**src/rtl/hsv_mask_bbox_pkg.sv**
```systemverilog
// Shared widths, ranges and threshold types for the HSV colour-mask and
// bounding-box stage that follows rgb2hsv.
package hsv_mask_bbox_pkg;

    localparam int HEIGHT  = 400;
    localparam int WIDTH   = 400;
    localparam int XW      = $clog2(WIDTH);
    localparam int YW      = $clog2(HEIGHT);
    localparam int CW      = $clog2(WIDTH * HEIGHT + 1);

    localparam int HW      = 9;
    localparam int SVW     = 7;
    localparam int HUE_MAX = 359;
    localparam int SV_MAX  = 100;

    typedef struct packed {
        logic [HW-1:0]  h_lo;
        logic [HW-1:0]  h_hi;
        logic [SVW-1:0] s_min;
        logic [SVW-1:0] v_min;
    } thresh_t;

    // A window with lo > hi wraps through 0 (the red hues near 359/0).
    function automatic logic hue_in_window(input logic [HW-1:0] h,
                                           input logic [HW-1:0] lo,
                                           input logic [HW-1:0] hi);
        if (lo <= hi) begin
            return (h >= lo) && (h <= hi);
        end
        return (h >= lo) || (h <= hi);
    endfunction

endpackage

```
**src/rtl/hsv_mask_bbox_threshold.sv**
```systemverilog
// Purely combinational HSV window test for one pixel.
// Kept separate so later multi-colour masks can instantiate several.
module hsv_threshold
    import hsv_mask_bbox_pkg::*;
(
    input  logic [HW-1:0]  h,
    input  logic [SVW-1:0] s,
    input  logic [SVW-1:0] v,
    input  logic [HW-1:0]  h_lo,
    input  logic [HW-1:0]  h_hi,
    input  logic [SVW-1:0] s_min,
    input  logic [SVW-1:0] v_min,
    output logic           match
);

    // A pixel matches when its hue is in the (possibly wrapping) window and
    // both saturation and value reach their minimums.
    always_comb begin
        match = hue_in_window(h, h_lo, h_hi) && (s >= s_min) && (v >= v_min);
    end

endmodule

```
**src/rtl/hsv_mask_bbox.sv**
```systemverilog
// Thresholds the H/S/V pixel stream into a binary mask, tracks raster
// position and publishes per-frame matched-pixel count and bounding box.
module hsv_mask_bbox
    import hsv_mask_bbox_pkg::*;
#(
    parameter int height = HEIGHT,
    parameter int width  = WIDTH,
    parameter int XW     = $clog2(width),
    parameter int YW     = $clog2(height),
    parameter int CW     = $clog2(width * height + 1)
)(
    input  logic           CLK,
    input  logic           Reset_0,
    input  logic           Valid,
    input  logic [HW-1:0]  H,
    input  logic [SVW-1:0] S,
    input  logic [SVW-1:0] V,
    input  logic [HW-1:0]  H_lo,
    input  logic [HW-1:0]  H_hi,
    input  logic [SVW-1:0] S_min,
    input  logic [SVW-1:0] V_min,
    output logic           Mask,
    output logic           Mask_valid,
    output logic [XW-1:0]  X_min,
    output logic [XW-1:0]  X_max,
    output logic [YW-1:0]  Y_min,
    output logic [YW-1:0]  Y_max,
    output logic [CW-1:0]  Count,
    output logic           Found,
    output logic           Done
);

    localparam logic [XW-1:0] X_LAST = XW'(width - 1);
    localparam logic [YW-1:0] Y_LAST = YW'(height - 1);

    logic [XW-1:0] x;
    logic [YW-1:0] y;

    thresh_t shadow;
    thresh_t thr_use;

    logic at_first;
    logic frame_end;
    logic match;

    logic [CW-1:0] cnt,    cnt_nxt;
    logic [XW-1:0] bx_min, bx_min_nxt;
    logic [XW-1:0] bx_max, bx_max_nxt;
    logic [YW-1:0] by_min, by_min_nxt;
    logic [YW-1:0] by_max, by_max_nxt;
    logic          hit,    hit_nxt;

    assign at_first  = (x == '0) && (y == '0);
    assign frame_end = Valid && (x == X_LAST) && (y == Y_LAST);

    // Pixel (0,0) sees the live threshold inputs; every other pixel uses the
    // values captured at the start of the frame.
    always_comb begin
        thr_use = shadow;
        if (at_first) begin
            thr_use.h_lo  = H_lo;
            thr_use.h_hi  = H_hi;
            thr_use.s_min = S_min;
            thr_use.v_min = V_min;
        end
    end

    hsv_threshold u_threshold (
        .h     (H),
        .s     (S),
        .v     (V),
        .h_lo  (thr_use.h_lo),
        .h_hi  (thr_use.h_hi),
        .s_min (thr_use.s_min),
        .v_min (thr_use.v_min),
        .match (match)
    );

    // Accumulator values including the current pixel, so the last pixel of a
    // frame can be published on the same edge it is counted.
    always_comb begin
        cnt_nxt    = cnt;
        bx_min_nxt = bx_min;
        bx_max_nxt = bx_max;
        by_min_nxt = by_min;
        by_max_nxt = by_max;
        hit_nxt    = hit;
        if (Valid) begin
            if (at_first) begin
                hit_nxt    = match;
                cnt_nxt    = match ? CW'(1) : '0;
                bx_min_nxt = '0;
                bx_max_nxt = '0;
                by_min_nxt = '0;
                by_max_nxt = '0;
            end else if (match) begin
                cnt_nxt = cnt + CW'(1);
                if (!hit) begin
                    hit_nxt    = 1'b1;
                    bx_min_nxt = x;
                    bx_max_nxt = x;
                    by_min_nxt = y;
                    by_max_nxt = y;
                end else begin
                    if (x < bx_min) bx_min_nxt = x;
                    if (x > bx_max) bx_max_nxt = x;
                    if (y < by_min) by_min_nxt = y;
                    if (y > by_max) by_max_nxt = y;
                end
            end
        end
    end

    // Raster position, threshold shadow, accumulators and mask register.
    always_ff @(posedge CLK) begin
        if (!Reset_0) begin
            x          <= '0;
            y          <= '0;
            shadow     <= '0;
            cnt        <= '0;
            bx_min     <= '0;
            bx_max     <= '0;
            by_min     <= '0;
            by_max     <= '0;
            hit        <= 1'b0;
            Mask       <= 1'b0;
            Mask_valid <= 1'b0;
        end else begin
            Mask_valid <= Valid;
            if (Valid) begin
                Mask   <= match;
                cnt    <= cnt_nxt;
                bx_min <= bx_min_nxt;
                bx_max <= bx_max_nxt;
                by_min <= by_min_nxt;
                by_max <= by_max_nxt;
                hit    <= hit_nxt;
                if (at_first) begin
                    shadow <= thr_use;
                end
                if (x == X_LAST) begin
                    x <= '0;
                    y <= (y == Y_LAST) ? '0 : y + YW'(1);
                end else begin
                    x <= x + XW'(1);
                end
            end
        end
    end

    // Result registers change only at frame end and hold until the next one,
    // so re-initialising the accumulators for the next frame cannot disturb them.
    always_ff @(posedge CLK) begin
        if (!Reset_0) begin
            X_min <= '0;
            X_max <= '0;
            Y_min <= '0;
            Y_max <= '0;
            Count <= '0;
            Found <= 1'b0;
            Done  <= 1'b0;
        end else begin
            Done <= 1'b0;
            if (frame_end) begin
                Done  <= 1'b1;
                Found <= hit_nxt;
                if (hit_nxt) begin
                    Count <= cnt_nxt;
                    X_min <= bx_min_nxt;
                    X_max <= bx_max_nxt;
                    Y_min <= by_min_nxt;
                    Y_max <= by_max_nxt;
                end else begin
                    Count <= '0;
                    X_min <= '0;
                    X_max <= '0;
                    Y_min <= '0;
                    Y_max <= '0;
                end
            end
        end
    end

endmodule

```
**config.mk**
```make
export PLATFORM = asap7
export DESIGN_NAME = hsv_mask_bbox
export DESIGN_NICKNAME = d
export VERILOG_FILES = /design/src/rtl/hsv_mask_bbox_pkg.sv /design/src/rtl/hsv_mask_bbox_threshold.sv /design/src/rtl/hsv_mask_bbox.sv
export SDC_FILE = /design/constraint.sdc
export NUM_CORES = 1
export LEC_CHECK = 0
export ABC_AREA = 1
export BUFFER_PORTS_ARGS = -buffer_cell BUFx4_ASAP7_75t_R
export CAP_MARGIN = 25
export CORE_UTILIZATION = 60
export CORNER = TC
export CTS_CLUSTER_DIAMETER = 5
export DETAILED_ROUTE_END_ITERATION = 12
export PLACE_DENSITY = 0.82
export RECOVER_POWER = 25
export SLEW_MARGIN = 30
export SYNTH_ARGS = -nofsm -noshare
export SYNTH_HDL_FRONTEND = slang
export SYNTH_HIERARCHICAL = 1
export SYNTH_MINIMUM_KEEP_SIZE = 0
export SYNTH_SLANG_ARGS = --single-unit
```
**constraint.sdc**
```tcl
# times in ps, capacitances in fF
create_clock -name CLK -period 930 [get_ports CLK]
set_clock_uncertainty 15 [all_clocks]
set_input_delay 186 -clock CLK [delete_from_list [all_inputs] [get_ports CLK]]
set_output_delay 186 -clock CLK [all_outputs]
set_load 5 [all_outputs]
```
# ---- After elaboration in Yosys (flattened, before gate mapping)
# Index checks and enable logic that the tools add are counted.
# W data, S select, Z words.
dict set report totals {
  ramBits 0
  out_inout_bits 58
  in_bits 58
  mem_bits_ro 0
  mem_count 0
  word_cells 85
  latchBits 0
  reg_bits 163
}
dict set report classes {
  shifts 0
  n_mux 39
  reduce_logical 11
  bitwise_logic 0
  div_mod_pow 0
  eq_ne 2
  n_addsub 3
  magnitude_cmp 9
  multipliers 0
}
# operator n
set ops {}
lappend ops {{$mux W9} 26}
lappend ops {{$mux W18} 4}
lappend ops {{$mux W32} 1}
lappend ops {{$add A18 B1 Y18 const B} 1}
lappend ops {{$add A9 B1 Y9 const B} 2}
lappend ops {{$eq A9 B9 Y1 const B} 2}
lappend ops {{$gt A9 B9 Y1} 2}
lappend ops {{$le A9 B9 Y1} 2}
lappend ops {{$logic_not A9 Y1} 2}
lappend ops {{$lt A9 B9 Y1} 2}
lappend ops {{$ge A7 B7 Y1} 2}
lappend ops {{$ge A9 B9 Y1} 1}
lappend ops {{$mux W1} 8}
lappend ops {{$logic_and A1 B1 Y1} 6}
lappend ops {{$reduce_and A2 Y1} 2}
lappend ops {{$logic_or A1 B1 Y1} 1}

# ---- Logic depth before layout (Yosys ltp)
# Gate-level depths: netlist of the first run.
dict set report depth {
  depth_word 13
  mapped_depth 28
  ltp_nobuf 24
}

# ---- By module
# Netlist of the first run, hierarchy kept.
# module seq_area_each_um2 cells_per_inst area_each_um2 n_inst
set modules_own_cells {}
lappend modules_own_cells {hsv_mask_bbox 47.531 1117 136.615 1}
lappend modules_own_cells {hsv_threshold 0.000 179 17.831 1}

# ---- Worst setup path before layout of the first run
# OpenSTA, ideal clock, no wires.
dict set report synth_path {
  kind {reg2reg}
  from {register y[4]}
  to {register X_min[0]}
  synth_period_minus_slack_ps 682.4
  setup_slack_ps 247.6
  path_buffers 4
  required_ps 893.7
  setup_time_ps 21.3
  t_arrival_ps 646.0
  stages_incl_launch_ff 24
  path_cell_list {DFFHQNx1 -> BUFx2 -> AND4x1 -> AND3x1 -> NAND2x1 -> INVx1 -> BUFx2 -> BUFx2 -> NOR2x1 -> AO21x1 -> XOR2x1 -> NOR2x2 -> NAND2x2 -> OAI21x1 -> AOI21x1 -> NOR2x1 -> NOR3x1 -> BUFx2 -> AND2x2 -> INVx1 -> NAND2x1 -> AOI21x1 -> AOI21x1 -> OAI21x1}
}
# element line_no
set synth_rtl {}
lappend synth_rtl {{from (decl)} hsv_mask_bbox.sv:37} ;# logic [YW-1:0] y;
lappend synth_rtl {{from (signal assigned)} hsv_mask_bbox.sv:143} ;# y <= (y == Y_LAST) ? '0 : y + YW'(1);
lappend synth_rtl {{to (signal assigned)} hsv_mask_bbox.sv:169} ;# X_min <= bx_min_nxt;
lappend synth_rtl {{to (decl)} hsv_mask_bbox.sv:24} ;# output logic [XW-1:0] X_min,

==> run summary, run 1 <==
First-pass GRT wire length: 4700 um
Share of the synthesized area in the top cell type: 30.8%
Dominant synthesized flop cell: DFFHQNx1
Status: completed
Final Hold Fails: 0
Die Y: 18.0 um
Register area share after synthesis: 30.8%
Pin count of the biggest net entering global routing: 55
Worst-path fanout max: 45
Worst-skew pair later-pin latency: 87 ps
Bufs on Longest Clock Path: 2
Power density over the cells: 3400 mW/mm2
LEAKAGE: 159 nW
Drt wl/cell: 1.94 um
Synth area leader: DFFHQNx1
CTS tree: done
Crit-path max cell delay: 98 ps
PnR Total Power: 0.585 mW
Clock Sinks: 163
Root Driver: BUFx4
Synth top area cells: DFFHQNx1, NOR2x1, NAND2x1
Slew @ Worst Pin: 280 ps
CP Cell Sequence: AND4x1 > AND3x1 > NAND2x1 > INVx2 > BUFx10 > NOR2x1 > AO21x1 > INVx1 > NOR2x1 > AOI21x1 > OAI21x1 > AOI21x1 > OAI21x1 > AOI21x1 > NOR3x1 > AND2x2 > INVx1 > OAI21x1 > NAND2x2 > BUFx3 > OAI21x1
Max reg flops: 32
Routed WL: 2920 um
Final Cycle Share: 86.5%
Achievable Freq: 1240 MHz
Hold Crit Class: reg2reg
Setup TNS: 0 ps
Die Width: 18.0 um
Max_cap viols: 0
Commonest cells in the netlist: NOR2x1, NAND2x1, INVx1, DFFHQNx1, AOI21x1
Worst EP required: 992 ps
Max_slew headroom: 12.5%
Endpoints failing setup: 0
Vias per cell: 7.07
Peak supply drop: 0.00160 V
Mapped Nets: 1354
Post-layout util: 67.5%
Die area: 326 um2
Asr flop ratio synth: 0%
Syn Inst Count: 1296
Most frequent cell after synthesis: NOR2x1
Synth Cell Area: 154 um2
Post-DP HPWL: 2200 um
ANT cells: 0
Max Slew Vio Count: 0
Hold WS: 38.2 ps
Number of gates resized after CTS: 0
Gpl congestion: 0.552
DRT Pass-1 Iters: 6
Share of cells above drive strength 1: 22.5%
Top reg by flops: shadow
Biggest regs: shadow: 32 flops, Count: 18 flops, cnt: 18 flops
Antenna Nets Post-Route: 0
PortBufs: 115
Register bit count reported by yosys: 163
# IOs: 116
Slowest cell on crit path: DFFHQNx1
Vias in the first global route: 9936
Area growth syn-to-layout: 11.3%
Crit. End Element: register
Drc violations: 0
Post-CTS setup repair buffer count: 0
All-Layer GR Usage: 11.0%
Crit start category: register
Crit Path Class: reg2reg
Post-synth cell types: 41
CTS buffer count: 17
WP data arrival: 867 ps
Min Tclk post-route: 804 ps
Yosys Warn Count: 33
Buffers & Inverters on Critical Path: 5
Setup repair after global routing missed its margin: no
Crit path max-delay family: simple AND/OR/NAND/NOR gates
Avg Cell Area, Syn: 0.119 um2
Via Count: 10600
Post-CTS Hold Fix Bufs: 0
Initial core utilization: 60.7%
Final Net Count: 1432
GRT Residual Overflow: 0
Reg clk slew, reported paths: 17 ps
H-Tree Level Count: 4
Count of routing violations after the opening detailed-route iteration: 170
Most used cell, CP: OAI21x1
Core area: 255 um2
# rows: 59
## final timing paths
| kind | from | slack (ps) | end | cells past startpoint |
|---|---|---|---|---|
| worst min register to register | Count[0] | 38 | Count[0] | 1 |
| worst max-delay path | y[6] | 126 | X_min[6] | 21 |
| worst min-delay path | Count[0] | 38 | Count[0] | 1 |
| worst max register to register | y[6] | 126 | X_min[6] | 21 |
## area by class of cell
class | instances | area [um2]
Fill cell | 1342 | 82.7
Tap cell | 118 | 3.44
Inverter | 180 | 8.05
Multi-Input combinational cell | 884 | 93.3
Clock inverter | 12 | 2.17
Timing Repair Buffer | 128 | 13.1
Sequential cell | 163 | 47.5
Clock buffer | 20 | 4.36
## cells in the final DEF (no fill, tap or decap), drive strengths merged, types with 6 or more instances in the layout
cell    instances
OR3            10
AND2           25
OAI21          82
OA211          34
AOI22           9
NAND3          17
INV           188
NOR2          211
OA21           10
NAND2         201
XNOR2          16
OAI22          14
MAJ             6
DFFHQN        163
AO21           45
AOI21          97
AND3           26
BUF           148
AND4            9
NOR3           15
XOR2           35
## logic make-up (layout without fill, tap and decap cells)
family | after synthesis | after routing | share of synthesized area [%]
flip-flops | 163 | 163 | 30.8
AND/OR/NAND/NOR | 526 | 526 | 32.2
buffers and inverters | 249 | 340 | 8.72
AO/OA/AOI/OAI | 301 | 301 | 22.4
adder cells (fa/ha/maj) | 6 | 6 | 0.510
XOR/XNOR | 51 | 51 | 5.34
## power breakdown
group | internal [mW] | switching, mW
logic | 0.0603 | 0.0960
registers | 0.219 | 0.00932
clock network | 0.107 | 0.0922
## metal layers
metal / track usage (%) / up-vias / wire, um
M1: - / 4281 / -
M2: 25.1 / 5748 / 1130
M3: 23.6 / 526 / 1490
M4: 2.57 / 85 / 246
M5: 1.81 / 0 / 55
M6: 0 / 0 / 0
M7: 0 / - / 0
## per-stage QoR
step / setup slack [ps] / instance area, um2 / cells
finish: 126 / 172 / 1505
global route: 98.0 / 172 / 1505
CTS: 141 / 172 / 1505
detailed placement: 144 / 166 / 1473
global placement: 155 / 165 / 1470
floorplan: 248 / 154 / 1296
(Power assumes the default switching activity.)
==> run 2, diff against run 1 <==
--- a/config.mk
+++ b/config.mk
@@ -8,11 +8,12 @@
 export ABC_AREA = 1
 export BUFFER_PORTS_ARGS = -buffer_cell BUFx4_ASAP7_75t_R
 export CAP_MARGIN = 25
-export CORE_UTILIZATION = 60
+export CORE_UTILIZATION = 62
 export CORNER = TC
+export CTS_BUF_LIST = BUFx4_ASAP7_75t_R BUFx8_ASAP7_75t_R
 export CTS_CLUSTER_DIAMETER = 5
 export DETAILED_ROUTE_END_ITERATION = 12
-export PLACE_DENSITY = 0.82
+export PLACE_DENSITY = 0.85
 export RECOVER_POWER = 25
 export SLEW_MARGIN = 30
 export SYNTH_ARGS = -nofsm -noshare
==> run 2 against run 1 <==
Effect of this change: largest cell class unchanged; via count is essentially flat; non-clock buffer count is the same; clock power shrank 19%; power shrank 6.6%; critical endpoint is now Count[15]; hold slack gained 0.077 ps; register-to-register slack lost 20 ps; largest power group unchanged; critical path type unchanged; die area shrank 2.9%; flip-flop and latch count is the same; combinational power is essentially flat; final area shrank 0.89%; setup slack lost 20 ps.
==> run summary, run 2 (same netlist as run 1, synthesis figures left out) <==
Status: completed
Sequential cell area: 47.5 um2 (unchanged)
Final Hold Fails: 0 (unchanged)
Root Driver: BUFx4
Setup repair after global routing missed its margin: no
Gpl congestion: 0.561 (+1.8%)
Hold EP: Count[4]
Share of cells above drive strength 1: 22.5% (unchanged)
R2R depth: 23 (+9.5%)
Vias per cell: 7.09 (+0.22%)
Bufs on Longest Clock Path: 2 (unchanged)
# IOs: 116 (unchanged)
Core area: 246 um2 (-3.4%)
Achievable Freq: 1210 MHz (-2.4%)
Crit start category: register
Max Slew Vio Count: 0 (unchanged)
Worst-path fanout max: 38 (-16%)
Biggest regs: shadow: 32 flops, Count: 18 flops, cnt: 18 flops
Die Y: 17.8 um (-1.4%)
DP Worst Slack: 125 ps (-19.1 ps)
Drc violations: 0 (unchanged)
Endpoints failing setup: 0 (unchanged)
CTS tree: done
Antenna Nets Post-Route: 0 (unchanged)
Commonest non-fill, non-tap cells in the layout: NOR2x1, NAND2x1, INVx1
Number of gates resized after CTS: 0 (unchanged)
WHS Path Cells: 1 (unchanged)
Area of the multi-input gates: 93.3 um2 (unchanged)
Worst R2R Setup Slack: 106 ps (-20 ps)
Pin count of the biggest net entering global routing: 55 (unchanged)
Clock Sinks: 163 (unchanged)
Initial core utilization: 62.8% (+2.1 points)
Worst-skew pair later-pin latency: 82 ps (-4 ps)
First-pass GRT wire length: 4710 um (+0.17%)
Die area: 316 um2 (-2.9%)
DRT Pass-1 Iters: 4 (-2)
Area growth syn-to-layout: 10.3%
Setup TNS: 0 ps (unchanged)
Max_slew headroom: 24.3% (+12 points)
Drt wl/cell: 1.94 um (about the same)
Power density over the cells: 3200 mW/mm2 (-5.8%)
Filler cell count: 1255 (-6.5%)
LEAKAGE: 157 nW (-1.5%)
CTS buffer count: 17 (unchanged)
Vias in the first global route: 9770 (-1.7%)
Worst Hold Launch: Count[4]
Post-route insts no fill: 1503 (-0.13%)
Slew @ Worst Pin: 242 ps (-37.6 ps)
Crit. End Element: register
Final worst setup slack: 106 ps (-19.6 ps)
Max reg flops: 32 (unchanged)
Final Cycle Share: 88.6% (+2.1 points)
Via Count: 10600 (+0.085%)
Min Tclk post-route: 824 ps (+19.6 ps)
Reg-to-reg startpoint: y[4]
Post-CTS Hold Fix Bufs: 0 (unchanged)
Post-CTS setup repair buffer count: 0 (unchanged)
GRT Residual Overflow: 0 (unchanged)
Hold Crit Class: reg2reg
Die Width: 17.8 um (-1.4%)
Most common cell after layout, fill and taps aside: NOR2x1
PnR Total Power: 0.546 mW (-6.6%)
All-Layer GR Usage: 11.2% (+0.28 points)
WP data arrival: 874 ps (+7 ps)
H-Tree Level Count: 4 (unchanged)
Peak supply drop: 0.00121 V (-24%)
Worst EP required: 980 ps (-13 ps)
Max_cap viols: 0 (unchanged)
# rows: 58 (-1.7%)
Routed WL: 2920 um (-0.14%)
Top reg by flops: shadow
RR Endpoint: Count[15]
Post-DP HPWL: 2160 um (-1.9%)
PortBufs: 115 (unchanged)
Crit Path Class: reg2reg
Cells after DPL: 1471 (-0.14%)
Final Net Count: 1432 (unchanged)
ANT cells: 0 (unchanged)
Count of routing violations after the opening detailed-route iteration: 195 (+15%)
Reg clk slew, reported paths: 20 ps (+3 ps)
run 2: cell types whose count changed in the layout (fill, tap and decap cells not counted), sizes merged:
cell / before / now
INV: 188 / 190
CKINVDC: 4 / 3
BUF: 148 / 147
run 2: cell type report:
cell class / instances / share of cell area, %
clock inverter: 13 / 1.21
clock buffer: 19 / 1.82
timing repair buffer: 128 / 7.64
sequential: 163 / 27.9
tap: 116 / 1.98
inverter: 180 / 4.72
multi-input combinational: 884 / 54.7
run 2: report_power, final:
group | internal, mW | switching (mW) | total, mW
registers | 0.219 | 0.00936 | 0.228
logic | 0.0601 | 0.0956 | 0.156
clock network | 0.0729 | 0.0894 | 0.162
run 2: worst max path at each step:
stage,from,endpoint
floorplan,y[4],X_min[0]
global placement,y[4],Count[15]
detailed placement,y[4],Count[15]
CTS,y[4],Count[15]
global route,y[4],Count[15]
finish,y[4],Count[15]
run 2: worst max-delay path, stage by stage (launching register included):
cell and delay [ps]:
DFFHQNx1 95, AND4x1 48, AND3x1 30, NAND2x1 20, INVx2 73, BUFx3 61
NOR2x1 16, AO21x1 31, INVx1 21, NAND2x1 11, MAJx2 28, OAI21x1 9
AOI21x1 12, NAND2x1 17, NOR2x1 16, NOR3x1 53, AND2x2 47, AND2x2 30
INVx1 23, OR4x1 51, OR3x1 33, OAI21x1 14, NAND2x1 14, OAI21x1 14
run 2: through the flow:
step	hold slack, ps	instance area (um2)	util (%)
after floorplan	35.8	154	-
after detailed placement	38.2	165	67.2
after CTS	38.2	171	69.3
after global routing	39.3	170	69.3
final	38.2	170	69.3
after global placement	37.2	165	67.1
run 2: per-layer routing:
layer  wire (um)  share of wire [%]  GRT usage [%]
M4           241                8.3           2.23
M6             0                  0              0
M7             0                  0              0
M5            56                1.9           2.19
M3          1460                 50           23.2
M2          1160                 40           26.9
==> run 3, diff against run 2 <==
--- a/config.mk
+++ b/config.mk
@@ -13,6 +13,7 @@
 export CTS_BUF_LIST = BUFx4_ASAP7_75t_R BUFx8_ASAP7_75t_R
 export CTS_CLUSTER_DIAMETER = 5
 export DETAILED_ROUTE_END_ITERATION = 12
+export MAX_ROUTING_LAYER = M5
 export PLACE_DENSITY = 0.85
 export RECOVER_POWER = 25
 export SLEW_MARGIN = 30
==> run 3 against run 2 <==
Effect of this change: critical path depth unchanged; flip-flop and latch count unchanged; power down 0.54%; clock power about the same; utilization down 0.15 points; largest power group unchanged; first-iteration DRC count down 19%; setup slack better by 18 ps.
==> run summary, run 3 (same netlist as run 1, synthesis figures left out) <==
CTS buffer count: 17 (unchanged)
Count of routing violations after the opening detailed-route iteration: 157 (-19%)
Root Driver: BUFx4
Routed WL: 2900 um (-0.58%)
Most used cell, CP: NOR2x1
Routed length on M2: 1150 um (-0.86%)
Slowest cell on crit path: DFFHQNx1
Reg clk slew, reported paths: 20 ps (about the same)
Post-CTS Hold Fix Bufs: 0 (unchanged)
Worst-path fanout max: 39 (+2.6%)
Post-DP HPWL: 2190 um (+1.3%)
Slew @ Worst Pin: 252 ps (+9.39 ps)
Endpoints failing setup: 0 (unchanged)
Biggest regs: shadow: 32 flops, Count: 18 flops, cnt: 18 flops
WP data arrival: 855 ps (-19 ps)
Worst R2R Setup Slack: 124 ps (+18 ps)
Max_slew headroom: 21.4% (-2.9 points)
Pin count of the biggest net entering global routing: 55 (unchanged)
Crit path max-delay family: simple AND/OR/NAND/NOR gates
Reg-to-reg startpoint: y[6]
Commonest non-fill, non-tap cells in the layout: NOR2x1, NAND2x1, INVx1
CP Cell Sequence: AND4x1 > AND3x1 > NAND2x1 > INVx2 > NOR2x1 > AO21x1 > INVx1 > NAND2x1 > INVx1 > NOR2x1 > NAND3x1 > NOR2x1 > AOI21x1 > NOR2x1 > NOR3x1 > AND2x2 > AND2x2 > INVx1 > OR4x1 > OR3x1 > OAI21x1 > NAND2x1 > OAI21x1
Via Count: 10700 (+0.038%)
Worst Hold Launch: Y_min[8]
Buffers & Inverters on Critical Path: 4 (unchanged)
Final Net Count: 1432 (unchanged)
Max_cap viols: 0 (unchanged)
# IOs: 116 (unchanged)
Max reg flops: 32 (unchanged)
Clock Sinks: 163 (unchanged)
WHS Path Cells: 1 (unchanged)
# rows: 58 (unchanged)
Peak supply drop: 0.00138 V (+14%)
ANT cells: 0 (unchanged)
Setup TNS: 0 ps (unchanged)
CTS tree: done
Crit-path max cell delay: 98 ps (+3 ps)
Worst-skew pair later-pin latency: 82 ps (about the same)
Bufs on Longest Clock Path: 2 (unchanged)
Area growth syn-to-layout: 10.1%
M3 wire length: 1460 um (-0.48%)
Most common cell after layout, fill and taps aside: NOR2x1
Final Hold Fails: 0 (unchanged)
GRT Residual Overflow: 0 (unchanged)
Post-CTS setup repair buffer count: 0 (unchanged)
R2R depth: 23 (unchanged)
Number of gates resized after CTS: 0 (unchanged)
All-Layer GR Usage: 14.5% (+3.3 points)
Min Tclk post-route: 806 ps (-17.9 ps)
Achievable Freq: 1240 MHz (+2.2%)
LEAKAGE: 156 nW (-0.26%)
Top layer in use: M5
DRT Pass-1 Iters: 4 (unchanged)
Final Cycle Share: 86.7% (-1.9 points)
H-Tree Level Count: 4 (unchanged)
Drc violations: 0 (unchanged)
Gpl congestion: 0.611 (+8.8%)
Crit. End Element: register
Status: completed
Top reg by flops: shadow
DR WL M4: 234 um (-2.9%)
Share of cells above drive strength 1: 22.5% (unchanged)
Die area: 316 um2 (unchanged)
Vias per cell: 7.09 (about the same)
Hold Crit Class: reg2reg
PortBufs: 115 (unchanged)
Max Slew Vio Count: 0 (unchanged)
Crit Path Class: reg2reg
Die Width: 17.8 um (unchanged)
Power density over the cells: 3190 mW/mm2 (-0.32%)
Hold EP: Y_min[8]
Hold WS: 38.4 ps (+0.133 ps)
First-pass GRT wire length: 4710 um (unchanged)
Crit start category: register
Setup repair after global routing missed its margin: no
Vias in the first global route: 9983 (+2.2%)
Die Y: 17.8 um (unchanged)
Drt wl/cell: 1.93 um (-0.58%)
Core area: 246 um2 (unchanged)
RR Endpoint: Count[15]
Antenna Nets Post-Route: 0 (unchanged)
Initial core utilization: 62.8% (unchanged)
Worst EP required: 979 ps (about the same)
-- run 3: cell types whose count changed in the layout (fill, tap and decap cells not counted), moves of 2 or more --
cell / delta
INVx6: +2
BUFx8: +2
INVx4: -2
INVx3: +4
INVx8: -2
BUFx4: -3
INVx5: -2
-- run 3: through the flow --
step	area [um2]	power (mW)	utilization (%)	std cells	setup slack, ps
after CTS	170	0.544	69.2	1503	131
after global routing	170	0.557	69.1	1503	102
final	170	0.543	69.1	1503	124
after global placement	165	0.390	67.1	1469	148
after floorplan	154	0.372	-	1296	248
after detailed placement	165	0.392	67.2	1471	137
-- run 3: how the worst max path moves through the flow --
stage                     from   endpoint  depth (start not counted)
after global routing      y[6]  Count[15]                         23
final                     y[6]  Count[15]                         23
after global placement    y[6]  Count[15]                         24
after CTS                 y[6]  Count[15]                         24
after floorplan           y[4]   X_min[0]                         23
after detailed placement  y[6]  Count[15]                         24
-- run 3: per-layer routing --
layer | vias to the layer above | track usage [%]
M1 | 4277 | -
M2 | 5725 | 26.6
M3 | 562 | 23.2
M4 | 89 | 2.07
M5 | 0 | 2.17
M6 | 0 | -
M7 | - | -
-- run 3: cell type report --
class	instances	area, um2
clock buffers	19	3.25
clock inverters	13	1.63
fillers	1246	76.0
inverters	180	8.05
multi-input cells	884	93.3
flip-flops and latches	163	47.5
well taps	116	3.38
repair buffers	128	12.9
-- run 3: where the power goes --
| group | total [mW] | leakage [nW] | switching (mW) | internal [mW] |
|---|---|---|---|---|
| registers | 0.228 | 35.9 | 0.00922 | 0.219 |
| logic | 0.156 | 114 | 0.0961 | 0.0601 |
| clock network | 0.159 | 5.88 | 0.0842 | 0.0745 |
| total | 0.543 | 156 | 0.190 | 0.353 |
